<file path="src/rtl/i3c_pkg.sv">
// i3c_pkg: types and constants shared by the I3C target-side IBI logic.
//   ibi_status_e  outcome codes written to LAST_IBI_STATUS
//   ibi_desc_t    latched IBI descriptor (mandatory data byte + payload length)
//   IbiMdbOffset  bit position of the MDB within a descriptor word
//   IbiLenWidth   width of the payload length field (bits [IbiLenWidth-1:0])
package i3c_pkg;

  localparam int IbiMdbOffset = 24;
  localparam int IbiLenWidth  = 8;

  typedef enum logic [1:0] {
    IbiStsOk       = 2'b00,
    IbiStsNacked   = 2'b01,
    IbiStsAborted  = 2'b10,
    IbiStsDisabled = 2'b11
  } ibi_status_e;

  typedef struct packed {
    logic [7:0]             mdb;
    logic [IbiLenWidth-1:0] len;
  } ibi_desc_t;

endpackage

</file>
<file path="src/rtl/ibi_byte_serializer.sv">
// ibi_byte_serializer: turns IBI payload words into a valid/ready byte stream.
// A word is loaded into a shift buffer and sent least significant byte first.
// Only the bytes still owed for the current IBI are counted as valid, so the
// unused upper bytes of the final word are never presented.
//   start_i      begin a new IBI: take the byte count from len_i, empty buffer
//   len_i        payload byte count of the new IBI
//   load_i       capture word_i into the shift buffer (only when need_word_o)
//   word_i       payload word from the queue
//   clear_i      discard the buffered bytes (abort)
//   ready_i      downstream accepts byte_o
//   byte_o       current byte; valid_o while the buffer holds bytes
//   last_o       current byte is the final payload byte
//   need_word_o  buffer is empty, or empties with this cycle's handshake
module ibi_byte_serializer #(
  parameter int unsigned IbiDataWidth = 32,
  parameter int unsigned LenWidth     = 8
) (
  input  logic                    clk_i,
  input  logic                    rst_ni,
  input  logic                    start_i,
  input  logic [LenWidth-1:0]     len_i,
  input  logic                    load_i,
  input  logic [IbiDataWidth-1:0] word_i,
  input  logic                    clear_i,
  input  logic                    ready_i,
  output logic [7:0]              byte_o,
  output logic                    valid_o,
  output logic                    last_o,
  output logic                    need_word_o
);

  localparam int unsigned Bpw  = IbiDataWidth / 8;
  localparam int unsigned CntW = $clog2(Bpw + 1);

  logic [IbiDataWidth-1:0] shift_q;
  logic [CntW-1:0]         cnt_q;      // bytes left in the shift buffer
  logic [LenWidth-1:0]     left_q;     // bytes left in the whole IBI
  logic [LenWidth-1:0]     left_after;
  logic                    handshake;

  assign valid_o     = (cnt_q != '0);
  assign byte_o      = shift_q[7:0];
  assign handshake   = valid_o && ready_i;
  assign last_o      = valid_o && (left_q == LenWidth'(1));
  assign need_word_o = (cnt_q == '0) || ((cnt_q == CntW'(1)) && handshake);
  assign left_after  = handshake ? left_q - LenWidth'(1) : left_q;

  always_ff @(posedge clk_i or negedge rst_ni) begin
    if (!rst_ni) begin
      shift_q <= '0;
      cnt_q   <= '0;
      left_q  <= '0;
    end else if (start_i) begin
      left_q <= len_i;
      cnt_q  <= '0;
    end else if (clear_i) begin
      cnt_q <= '0;
    end else begin
      left_q <= left_after;
      if (load_i) begin
        // Loading in the cycle the previous word's last byte goes keeps the
        // stream gap-free across word boundaries.
        shift_q <= word_i;
        cnt_q   <= (left_after >= LenWidth'(Bpw)) ? CntW'(Bpw) : CntW'(left_after);
      end else if (handshake) begin
        shift_q <= shift_q >> 8;
        cnt_q   <= cnt_q - CntW'(1);
      end
    end
  end

endmodule

</file>
<file path="src/rtl/tti_ibi_sequencer.sv">
// tti_ibi_sequencer: target-side In-Band Interrupt sequencer.
// Pops an IBI descriptor (MDB in [31:24], LEN in [7:0]) and its payload words
// from the TTI IBI queue, requests the IBI from the target bus FSM, retries on
// NACK, streams the payload bytes and writes the outcome to LAST_IBI_STATUS.
// Optional feature: define I3C_IBI_RETRY_EN to enable NACK retries with a
// RetryDelay-cycle backoff; otherwise the first NACK ends the IBI.
// Ports:
//   ibi_queue_empty_i/rdata_i/rd_o  first-word fall-through IBI queue read side
//   ibi_en_i                        CONTROL.IBI_EN
//   ibi_req_o, ibi_mdb_o            IBI request and its mandatory data byte
//   ibi_ack_i, ibi_nack_i           controller response to the IBI address
//   ibi_byte_o/valid_o/last_o       payload byte stream, ibi_byte_ready_i
//   ibi_abort_i                     controller ended the read early
//   ibi_status_o, ibi_status_we_o   LAST_IBI_STATUS value and write strobe
//   busy_o                          an IBI is in progress
module tti_ibi_sequencer
  import i3c_pkg::*;
#(
  parameter int unsigned IbiDataWidth = 32,
  parameter int unsigned MaxRetries   = 3,
  parameter int unsigned RetryDelay   = 16
) (
  input  logic                    clk_i,
  input  logic                    rst_ni,
  input  logic                    ibi_queue_empty_i,
  input  logic [IbiDataWidth-1:0] ibi_queue_rdata_i,
  output logic                    ibi_queue_rd_o,
  input  logic                    ibi_en_i,
  output logic                    ibi_req_o,
  output logic [7:0]              ibi_mdb_o,
  input  logic                    ibi_ack_i,
  input  logic                    ibi_nack_i,
  output logic [7:0]              ibi_byte_o,
  output logic                    ibi_byte_valid_o,
  output logic                    ibi_byte_last_o,
  input  logic                    ibi_byte_ready_i,
  input  logic                    ibi_abort_i,
  output logic [1:0]              ibi_status_o,
  output logic                    ibi_status_we_o,
  output logic                    busy_o
);

  localparam int unsigned Bpw = IbiDataWidth / 8;

`ifdef I3C_IBI_RETRY_EN
  localparam int unsigned RetryW = (MaxRetries > 0) ? $clog2(MaxRetries + 1) : 1;
  localparam int unsigned DelayW = (RetryDelay > 1) ? $clog2(RetryDelay) : 1;

  typedef enum logic [2:0] {StIdle, StReq, StBackoff, StSend, StDrain, StStatus} state_e;

  logic [RetryW-1:0] retry_cnt_q;
  logic [DelayW-1:0] delay_cnt_q;
`else
  typedef enum logic [2:0] {StIdle, StReq, StSend, StDrain, StStatus} state_e;

  // Retry parameters are accepted so both builds share one interface.
  if ((MaxRetries > 0) || (RetryDelay > 0)) begin : g_retry_params_ignored
  end
`endif

  state_e                 state_q;
  ibi_desc_t              desc_q;
  ibi_desc_t              desc_in;
  logic [IbiLenWidth-1:0] words_left_q;
  logic [IbiLenWidth-1:0] words_in;
  logic [IbiLenWidth:0]   len_round;
  ibi_status_e            status_q;
  logic                   req_q;
  logic                   status_we_q;

  logic pop_start, pop_send, pop_drain;
  logic need_word, byte_hs;

  assign desc_in   = '{mdb: ibi_queue_rdata_i[IbiMdbOffset +: 8],
                       len: ibi_queue_rdata_i[IbiLenWidth-1:0]};
  assign len_round = {1'b0, desc_in.len} + (IbiLenWidth + 1)'(Bpw - 1);
  assign words_in  = IbiLenWidth'(len_round / (IbiLenWidth + 1)'(Bpw));

  // NOTE: the pop strobe is decoded combinationally from state and queue
  // status so it lands in the same cycle as the head word it consumes; a
  // registered strobe would pop one cycle after the word was used.
  assign pop_start = (state_q == StIdle) && !ibi_queue_empty_i && ibi_en_i;
  assign pop_send  = (state_q == StSend) && need_word && (words_left_q != '0) &&
                     !ibi_queue_empty_i;
  assign pop_drain = (state_q == StDrain) && (words_left_q != '0) && !ibi_queue_empty_i;
  assign ibi_queue_rd_o = pop_start || pop_send || pop_drain;

  assign byte_hs         = ibi_byte_valid_o && ibi_byte_ready_i;
  assign ibi_req_o       = req_q;
  assign ibi_mdb_o       = desc_q.mdb;
  assign ibi_status_o    = status_q;
  assign ibi_status_we_o = status_we_q;
  assign busy_o          = (state_q != StIdle);

  ibi_byte_serializer #(
    .IbiDataWidth(IbiDataWidth),
    .LenWidth    (IbiLenWidth)
  ) u_serializer (
    .clk_i      (clk_i),
    .rst_ni     (rst_ni),
    .start_i    (pop_start),
    .len_i      (desc_in.len),
    .load_i     (pop_send),
    .word_i     (ibi_queue_rdata_i),
    .clear_i    ((state_q == StSend) && ibi_abort_i),
    .ready_i    (ibi_byte_ready_i),
    .byte_o     (ibi_byte_o),
    .valid_o    (ibi_byte_valid_o),
    .last_o     (ibi_byte_last_o),
    .need_word_o(need_word)
  );

  always_ff @(posedge clk_i or negedge rst_ni) begin
    if (!rst_ni) begin
      state_q      <= StIdle;
      desc_q       <= '0;
      words_left_q <= '0;
      status_q     <= IbiStsOk;
      req_q        <= 1'b0;
      status_we_q  <= 1'b0;
`ifdef I3C_IBI_RETRY_EN
      retry_cnt_q  <= '0;
      delay_cnt_q  <= '0;
`endif
    end else begin
      // NOTE: non-blocking defaults followed by conditional overrides: the last
      // assignment in the block wins, so the write strobe is high exactly in
      // the cycle after it is set.
      status_we_q <= 1'b0;
      unique case (state_q)
        StIdle: begin
          if (pop_start) begin
            desc_q       <= desc_in;
            words_left_q <= words_in;
            req_q        <= 1'b1;
            state_q      <= StReq;
`ifdef I3C_IBI_RETRY_EN
            retry_cnt_q  <= '0;
`endif
          end
        end
        StReq: begin
          // nack beats a simultaneous ack; an ack beats a falling enable since
          // the IBI is then already owned by the bus.
          if (ibi_nack_i) begin
            req_q <= 1'b0;
`ifdef I3C_IBI_RETRY_EN
            if (retry_cnt_q < RetryW'(MaxRetries)) begin
              retry_cnt_q <= retry_cnt_q + RetryW'(1);
              delay_cnt_q <= '0;
              state_q     <= StBackoff;
            end else begin
              status_q <= IbiStsNacked;
              state_q  <= StDrain;
            end
`else
            status_q <= IbiStsNacked;
            state_q  <= StDrain;
`endif
          end else if (ibi_ack_i) begin
            req_q <= 1'b0;
            if (desc_q.len == '0) begin
              status_q    <= IbiStsOk;
              status_we_q <= 1'b1;
              state_q     <= StStatus;
            end else begin
              state_q <= StSend;
            end
          end else if (!ibi_en_i) begin
            req_q    <= 1'b0;
            status_q <= IbiStsDisabled;
            state_q  <= StDrain;
          end
        end
`ifdef I3C_IBI_RETRY_EN
        StBackoff: begin
          if (!ibi_en_i) begin
            status_q <= IbiStsDisabled;
            state_q  <= StDrain;
          end else if (delay_cnt_q == DelayW'(RetryDelay - 1)) begin
            delay_cnt_q <= '0;
            req_q       <= 1'b1;
            state_q     <= StReq;
          end else begin
            delay_cnt_q <= delay_cnt_q + DelayW'(1);
          end
        end
`endif
        StSend: begin
          // ibi_en_i is deliberately not looked at: the transfer is on the bus.
          if (pop_send) words_left_q <= words_left_q - IbiLenWidth'(1);
          if (ibi_abort_i) begin
            status_q <= IbiStsAborted;
            state_q  <= StDrain;
          end else if (byte_hs && ibi_byte_last_o) begin
            status_q    <= IbiStsOk;
            status_we_q <= 1'b1;
            state_q     <= StStatus;
          end
        end
        StDrain: begin
          if (words_left_q == '0) begin
            status_we_q <= 1'b1;
            state_q     <= StStatus;
          end else if (pop_drain) begin
            words_left_q <= words_left_q - IbiLenWidth'(1);
          end
        end
        StStatus: state_q <= StIdle;
        default:  state_q <= StIdle;
      endcase
    end
  end

endmodule

</file>
<file path="config.mk">
export PLATFORM = asap7
export DESIGN_NAME = tti_ibi_sequencer
export DESIGN_NICKNAME = d
export VERILOG_FILES = /design/src/rtl/i3c_pkg.sv /design/src/rtl/ibi_byte_serializer.sv /design/src/rtl/tti_ibi_sequencer.sv
export SDC_FILE = /design/constraint.sdc
export NUM_CORES = 1
export LEC_CHECK = 0
export BUFFER_PORTS_ARGS = -buffer_cell BUFx2_ASAP7_75t_R
export CAP_MARGIN = 20
export CORE_MARGIN = 1
export CORE_UTILIZATION = 46
export CORNER = TC
export DETAILED_ROUTE_END_ITERATION = 8
export HOLD_SLACK_MARGIN = 6.0
export PLACE_DENSITY = 0.67
export SYNTH_ARGS = -nofsm -noshare
export SYNTH_HDL_FRONTEND = slang
export SYNTH_SLANG_ARGS = --single-unit
</file>
<file path="constraint.sdc">
# times in ps, capacitances in fF
create_clock -name clk_i -period 310 [get_ports clk_i]
set_input_delay 15.5 -clock clk_i [delete_from_list [all_inputs] [get_ports clk_i]]
set_output_delay 15.5 -clock clk_i [all_outputs]
set_load 1 [all_outputs]
</file>
==> reports/results.ini, run 1 <==
[timing]
slew_violations = 0
fin_ws_ps = 4.76
hold_viol = 0
setup_viol = 0
rsz0062_at_grt = true
fin_crit_ps = 305
tightest_slew_ps = 105
whs_ps = 11.9
slew_headroom = 0.673
max_freq_mhz = 3280
min_period_over_period = 0.985
finClkSkew_ps = 4.21

[worst_setup_path]
cp-start-kind = register
end_kind = primary output
path_max_fanout = 11
critPathArrivalTime_ps = 290
critPathKind = register to primary output
r2r-end = u_serializer.shift_q[15]
r2r_slack_ps = 6
rr_worst_depth = 7
r2r_start = state_q[1]
required_ps = 295

[route]
drtAntennaViolNets = 0
drt_iter0_drc = 142
wirelength_um = 1480
dr.pass1.iters = 3
vias = 5291
vias_per_cell = 6.72
remaining_drc_errors = 0
wl_per_cell_um = 1.89

[layout]
n_antenna_cell = 0
num-nets-final = 737
n_fill_cell = 795
fin_cells = 787
final_cell_mix = BUFx2 (122), DFFASRHQNx1 (74), TIEHIx1 (74)
areaGrowthSynthToFinish_pct = 26.5
drive_above_1_share = 0.385
fin_util = 0.600
final_common_cell = BUFx2

[clock_network]
cts_tree = done
root_buffer = BUFx4
htree_levels = 3
cts_sinks = 74
clk-insertion-delay-late_ps = 65
clkTransAtPathRegs_ps = 24
cts_max_path_buffers = 2
cts_buffers = 9

[yosys]
syn_avg_cell_area_um2 = 0.133
yosysTopAreaCell = DFFASRHQNx1
synth_cell_types = 34
ys_seq_area_frac = 0.429
synth_top_area_frac = 0.429
synth-seq-cells = 74
synth_area_um2 = 65.4
synth_area_leaders = DFFASRHQNx1 (43%), AO21x1 (9.8%), OA21x2 (5.9%)
synth_cells = 492
yosys_warnings = 1

[power_and_ir_drop]
power_w = 0.00169
cellLeakagePower_nw = 60.5
power_density_nw_per_um2 = 20500
peakVddDrop_mv = 6.69

[floorplanning]
core_area_um2 = 138
start_util = 0.474
num_rows = 43
ioPinCount = 64
chipWidth_um = 13.9
die_area_um2 = 194
dieHeight_um = 13.9

[placed_design]
dp_cells = 699
port_buffers = 63
dp_worst_setup_slack_ps = 11.2
place.gp.congestion = 0.578
dp_hpwl_um = 1030

[grt]
grt_max_degree = 52
grtUsageTotal = 0.0958
grt_overflow = 0
grt_pass1_vias = 4883
grt_pass1_wl_um = 2390

[run]
maxCapViolCount = 0

[status]
outcome = finished, final reports clean

[hold_path]
worstHoldStart = ibi_queue_rdata_i[13]
hp-class = input pin to register
holdPathEnd = u_serializer.shift_q[13]
worstHoldPathCells = 4

## sequential cells by signal, indices dropped and copies added (netlist names)
name and flops:
u_serializer.left_q 8, ibi_req_o 1, u_serializer.shift_q 32, desc_q 8, ibi_mdb_o 8, ibi_status_o 2, words_left_q 8, state_q 3
u_serializer.cnt_q 3, ibi_status_we_o 1
## cell families after synthesis
family	synth area share
AO/OA/AOI/OAI	0.275
AND/OR/NAND/NOR	0.176
buffers and inverters	0.102
flip-flops	0.429
XOR/XNOR	0.0172
other	0.000669
## report_power, final
| group | internal, W | total (W) | switching, W |
|---|---|---|---|
| Sequential | 0.000472 | 0.000545 | 0.0000734 |
| Clock | 0.0000743 | 0.000182 | 0.000108 |
| Combinational | 0.000510 | 0.000965 | 0.000455 |
## critical path, stage by stage (launching register included)
cell and delay, ps:
DFFASRHQNx1 83, BUFx6f 33, OR3x1 34, OR3x2 41, NAND2x2 14, BUFx2 20
## cell type report
| type | count | area (um^2) | area share |
|---|---|---|---|
| clock buffers | 10 | 1.12 | 0.0136 |
| inverters | 71 | 3.12 | 0.0377 |
| repair buffers | 165 | 13.2 | 0.160 |
| multi-input cells | 302 | 30.8 | 0.372 |
| tie cells | 74 | 3.24 | 0.0391 |
| flip-flops and latches | 74 | 28.1 | 0.339 |
| clock inverters | 5 | 0.656 | 0.00793 |
| well taps | 86 | 2.51 | 0.0303 |
## timing repair
| action | 4_1_cts | 5_1_grt |
|---|---|---|
| gates resized for setup | 2 | 8 |
| setup endpoints to repair | 1 | 12 |
| endpoints found under the hold margin | 69 | 2 |
| cloned | 1 | 0 |
| hold buffers | 56 | 2 |
| pin swaps | 3 | 5 |
| setup buffers | 9 | 5 |
## cells in the mapped netlist, drive strengths merged
cell	count
AO21	74
DFFASRHQN	74
INV	71
BUF	44
OA21	38
AND2	26
AND3	26
OR3	22
AO32	16
OAI21	16
NOR2	13
NAND2	11
AND4	9
AOI21	7
OA211	7
AOI22	6
AND5	5
NAND3	5
XNOR2	5
AO221	4
OR2	3
AO222	2
AO22	2
OR4	2
XOR2	2
AOI211	1
TIEHI	1
## per-layer routing
metal	vias up	wire [um]	track usage
M6	0	0	0
M4	51	138	0.0232
M1	2022	-	-
M3	319	724	0.187
M5	0	61	0.0357
M2	2899	560	0.224
M7	-	0	0
## worst max-delay path by stage
stage | from | endpoint | slack (ps) | depth (start not counted)
final | state_q[1] | ibi_queue_rd_o | 5 | 5
after global routing | state_q[1] | ibi_queue_rd_o | -4 | 5
after CTS | state_q[2] | ibi_queue_rd_o | 3 | 7
after detailed placement | words_left_q[4] | words_left_q[0] | 11 | 5
after global placement | state_q[1] | words_left_q[0] | 21 | 5
after floorplan | state_q[2] | u_serializer.shift_q[1] | 24 | 8
## per-stage QoR
| stage | cell area (um^2) | TNS, ps |
|---|---|---|
| 6_report | 82.7 | 0 |
| 5_1_grt | 82.7 | -4.28 |
| 4_1_cts | 81.8 | 0 |
| 3_5_place_dp | 75.0 | 0 |
| 3_3_place_gp | 75.0 | 0 |
| 2_1_floorplan | 68.6 | 0 |
(Power assumes the default switching activity.)
==> run 2: changes to the inputs <==
Settings changed: BUFFER_PORTS_ARGS -buffer_cell BUFx2_ASAP7_75t_R to -buffer_cell BUFx4_ASAP7_75t_R.
==> reports/results.ini, run 2 (synthesis results as in run 1) <==
[placed_design]
dp_hpwl_um = 1060  ; was 1030 um
dp_cells = 700  ; was 699
dpl_cell_area_um2 = 76.8  ; was 75.0 um^2
port_buffers = 63  ; unchanged
place.gp.congestion = 0.568  ; was 0.578

[worst_setup_path]
cp-start-kind = register  ; unchanged
critPathKind = register to register  ; was register to primary output
path_cells = BUFx3 > NOR2x1 > AND3x1 > BUFx6f > AND2x6 > OA211x2 > OA21x2  ; was BUFx6f > OR3x1 > OR3x2 > NAND2x2 > BUFx2
critPathArrivalTime_ps = 350  ; was 290 ps
end_kind = register  ; was primary output
slowest_stage = DFFASRHQNx1  ; unchanged
path_max_fanout = 19  ; was 11
required_ps = 359  ; was 295 ps
slowest_delay_ps = 80  ; was 83 ps

[floorplanning]
dieHeight_um = 13.9  ; unchanged
chipWidth_um = 13.9  ; unchanged
num_rows = 43  ; unchanged
die_area_um2 = 194  ; unchanged
core_area_um2 = 138  ; unchanged
start_util = 0.474  ; unchanged
ioPinCount = 64  ; unchanged

[timing]
hold_viol = 0  ; unchanged
tightest_slew_ps = 137  ; was 105 ps
finClkSkew_ps = 4.68  ; was 4.21 ps
slew_headroom = 0.573  ; was 0.673
fin_crit_ps = 301  ; was 305 ps
max_freq_mhz = 3320  ; was 3280 MHz
setup_viol = 0  ; unchanged
min_period_over_period = 0.972  ; was 0.985
rsz0062_at_grt = false  ; was true
slew_violations = 0  ; unchanged
tns_ps = 0  ; unchanged

[clock_network]
root_buffer = BUFx4  ; unchanged
clk-insertion-delay-late_ps = 64  ; was 65 ps
cts_sinks = 74  ; unchanged
cts_tree = done  ; unchanged
cts_buffers = 9  ; unchanged
clkTransAtPathRegs_ps = 24  ; about the same
htree_levels = 3  ; unchanged
cts_max_path_buffers = 2  ; unchanged

[layout]
fin_cells = 772  ; was 787
num-nets-final = 722  ; was 737
regArea_um2 = 28.1  ; unchanged
n_antenna_cell = 0  ; unchanged
drive_above_1_share = 0.372  ; was 0.385
areaGrowthSynthToFinish_pct = 27.8  ; was 26.5%
n_fill_cell = 773  ; was 795
largest_reg_flops = 32  ; unchanged
largest-register = u_serializer.shift_q  ; unchanged
multi_input_area_um2 = 30.8  ; unchanged
fin_util = 0.606  ; was 0.600
final_cell_mix = DFFASRHQNx1 (74), TIEHIx1 (74), AO21x1 (73)  ; was BUFx2 (122), DFFASRHQNx1 (74), TIEHIx1 (74)
final_area_um2 = 83.6  ; was 82.7 um^2

[route]
wirelength_um = 1480  ; about the same
drtAntennaViolNets = 0  ; unchanged
wl_per_cell_um = 1.92  ; was 1.89 um
dr.pass1.iters = 3  ; unchanged
vias_per_cell = 6.89  ; was 6.72
vias = 5319  ; was 5291
drt_iter0_drc = 138  ; was 142
remaining_drc_errors = 0  ; unchanged

[grt]
grtUsageTotal = 0.0951  ; was 0.0958
top_usage_layer = M2  ; unchanged
grt_overflow = 0  ; unchanged
grt_max_degree = 47  ; was 52
m3_usage = 0.190  ; was 0.187
use_m4 = 0.0217  ; was 0.0232
grt_pass1_wl_um = 2380  ; was 2390 um
grt_use_m2 = 0.221  ; was 0.224
grt_pass1_vias = 4889  ; was 4883

[power_and_ir_drop]
peakVddDrop_mv = 6.49  ; was 6.69 mV
seq_power_share = 0.310  ; was 0.322
p_int_w = 0.00111  ; was 0.00106 W
clkPwrFrac = 0.118  ; was 0.108
p_switching_w = 0.000631  ; was 0.000637 W
cellLeakagePower_nw = 63.4  ; was 60.5 nW
power_density_nw_per_um2 = 20900  ; was 20500 nW/um^2
swShare = 0.361  ; was 0.376
power_w = 0.00175  ; was 0.00169 W
pwr-share-comb = 0.572  ; was 0.570

[status]
outcome = finished, final reports clean  ; unchanged

[hold_path]
hp-class = input pin to register  ; unchanged

[run]
maxCapViolCount = 0  ; unchanged

==> run 2: what timing repair did <==
item                       CTS  global route
setup buffers                9             3
gates resized for setup      3            10
pin swaps                    5             7
hold buffers                41             4
setup endpoints to repair    1             3
hold endpoints to repair   111             4
==> run 2: layout make-up <==
| cell class | count | share of cell area |
|---|---|---|
| tap | 86 | 0.0300 |
| timing repair buffer | 150 | 0.167 |
| tie | 74 | 0.0387 |
| clock buffer | 13 | 0.0201 |
| clock inverter | 2 | 0.00244 |
| inverter | 71 | 0.0373 |
| sequential | 74 | 0.336 |
| multi-input combinational | 302 | 0.369 |
==> run 2: power groups by stage <==
stage | Sequential, W | Clock [W] | Combinational (W)
2_1_floorplan | 0.000553 | 0 | 0.000771
3_3_place_gp | 0.000552 | 0 | 0.000930
3_5_place_dp | 0.000554 | 0 | 0.000940
4_1_cts | 0.000542 | 0.000208 | 0.000975
5_1_grt | 0.000549 | 0.000217 | 0.00105
6_report | 0.000541 | 0.000206 | 0.000999
==> run 2: worst max-delay path, delay by kind of cell (launching register included) <==
family,cells,cell delay (ps)
and+or+nand+nor,3,89
DFF,1,80
AOI/OAI and AO/OA,2,50
buffers and inverters,2,63
==> run 2: metrics by stage <==
stage	worst slack, ps	hold WS (ps)
floorplan	23.5	-5.66
global placement	17.7	50.8
detailed placement	14.8	50.8
CTS	0.693	6.91
global route	3.33	6.34
finish	8.83	9.17
==> run 2: metal layers <==
layer / up-vias / routed length, um
M2: 2940 / 547
M5: 0 / 53
M7: - / 0
M6: 0 / 0
M1: 1992 / -
M3: 337 / 733
M4: 50 / 147
==> run 2: path summary, 6_finish.rpt <==
path | cells after the start | start | end | slack [ps]
worst max-delay path | 7 | state_q[1] | u_serializer.cnt_q[0] | 9
max in group asynchronous | 5 | rst_ni | words_left_q[0] | 188
worst min-delay path | 4 | ibi_queue_rdata_i[18] | u_serializer.shift_q[18] | 9
min in group asynchronous | 4 | rst_ni | u_serializer.left_q[2] | 16
worst min register to register | 1 | words_left_q[7] | words_left_q[7] | 57
worst max register to register | 7 | state_q[1] | u_serializer.cnt_q[0] | 9
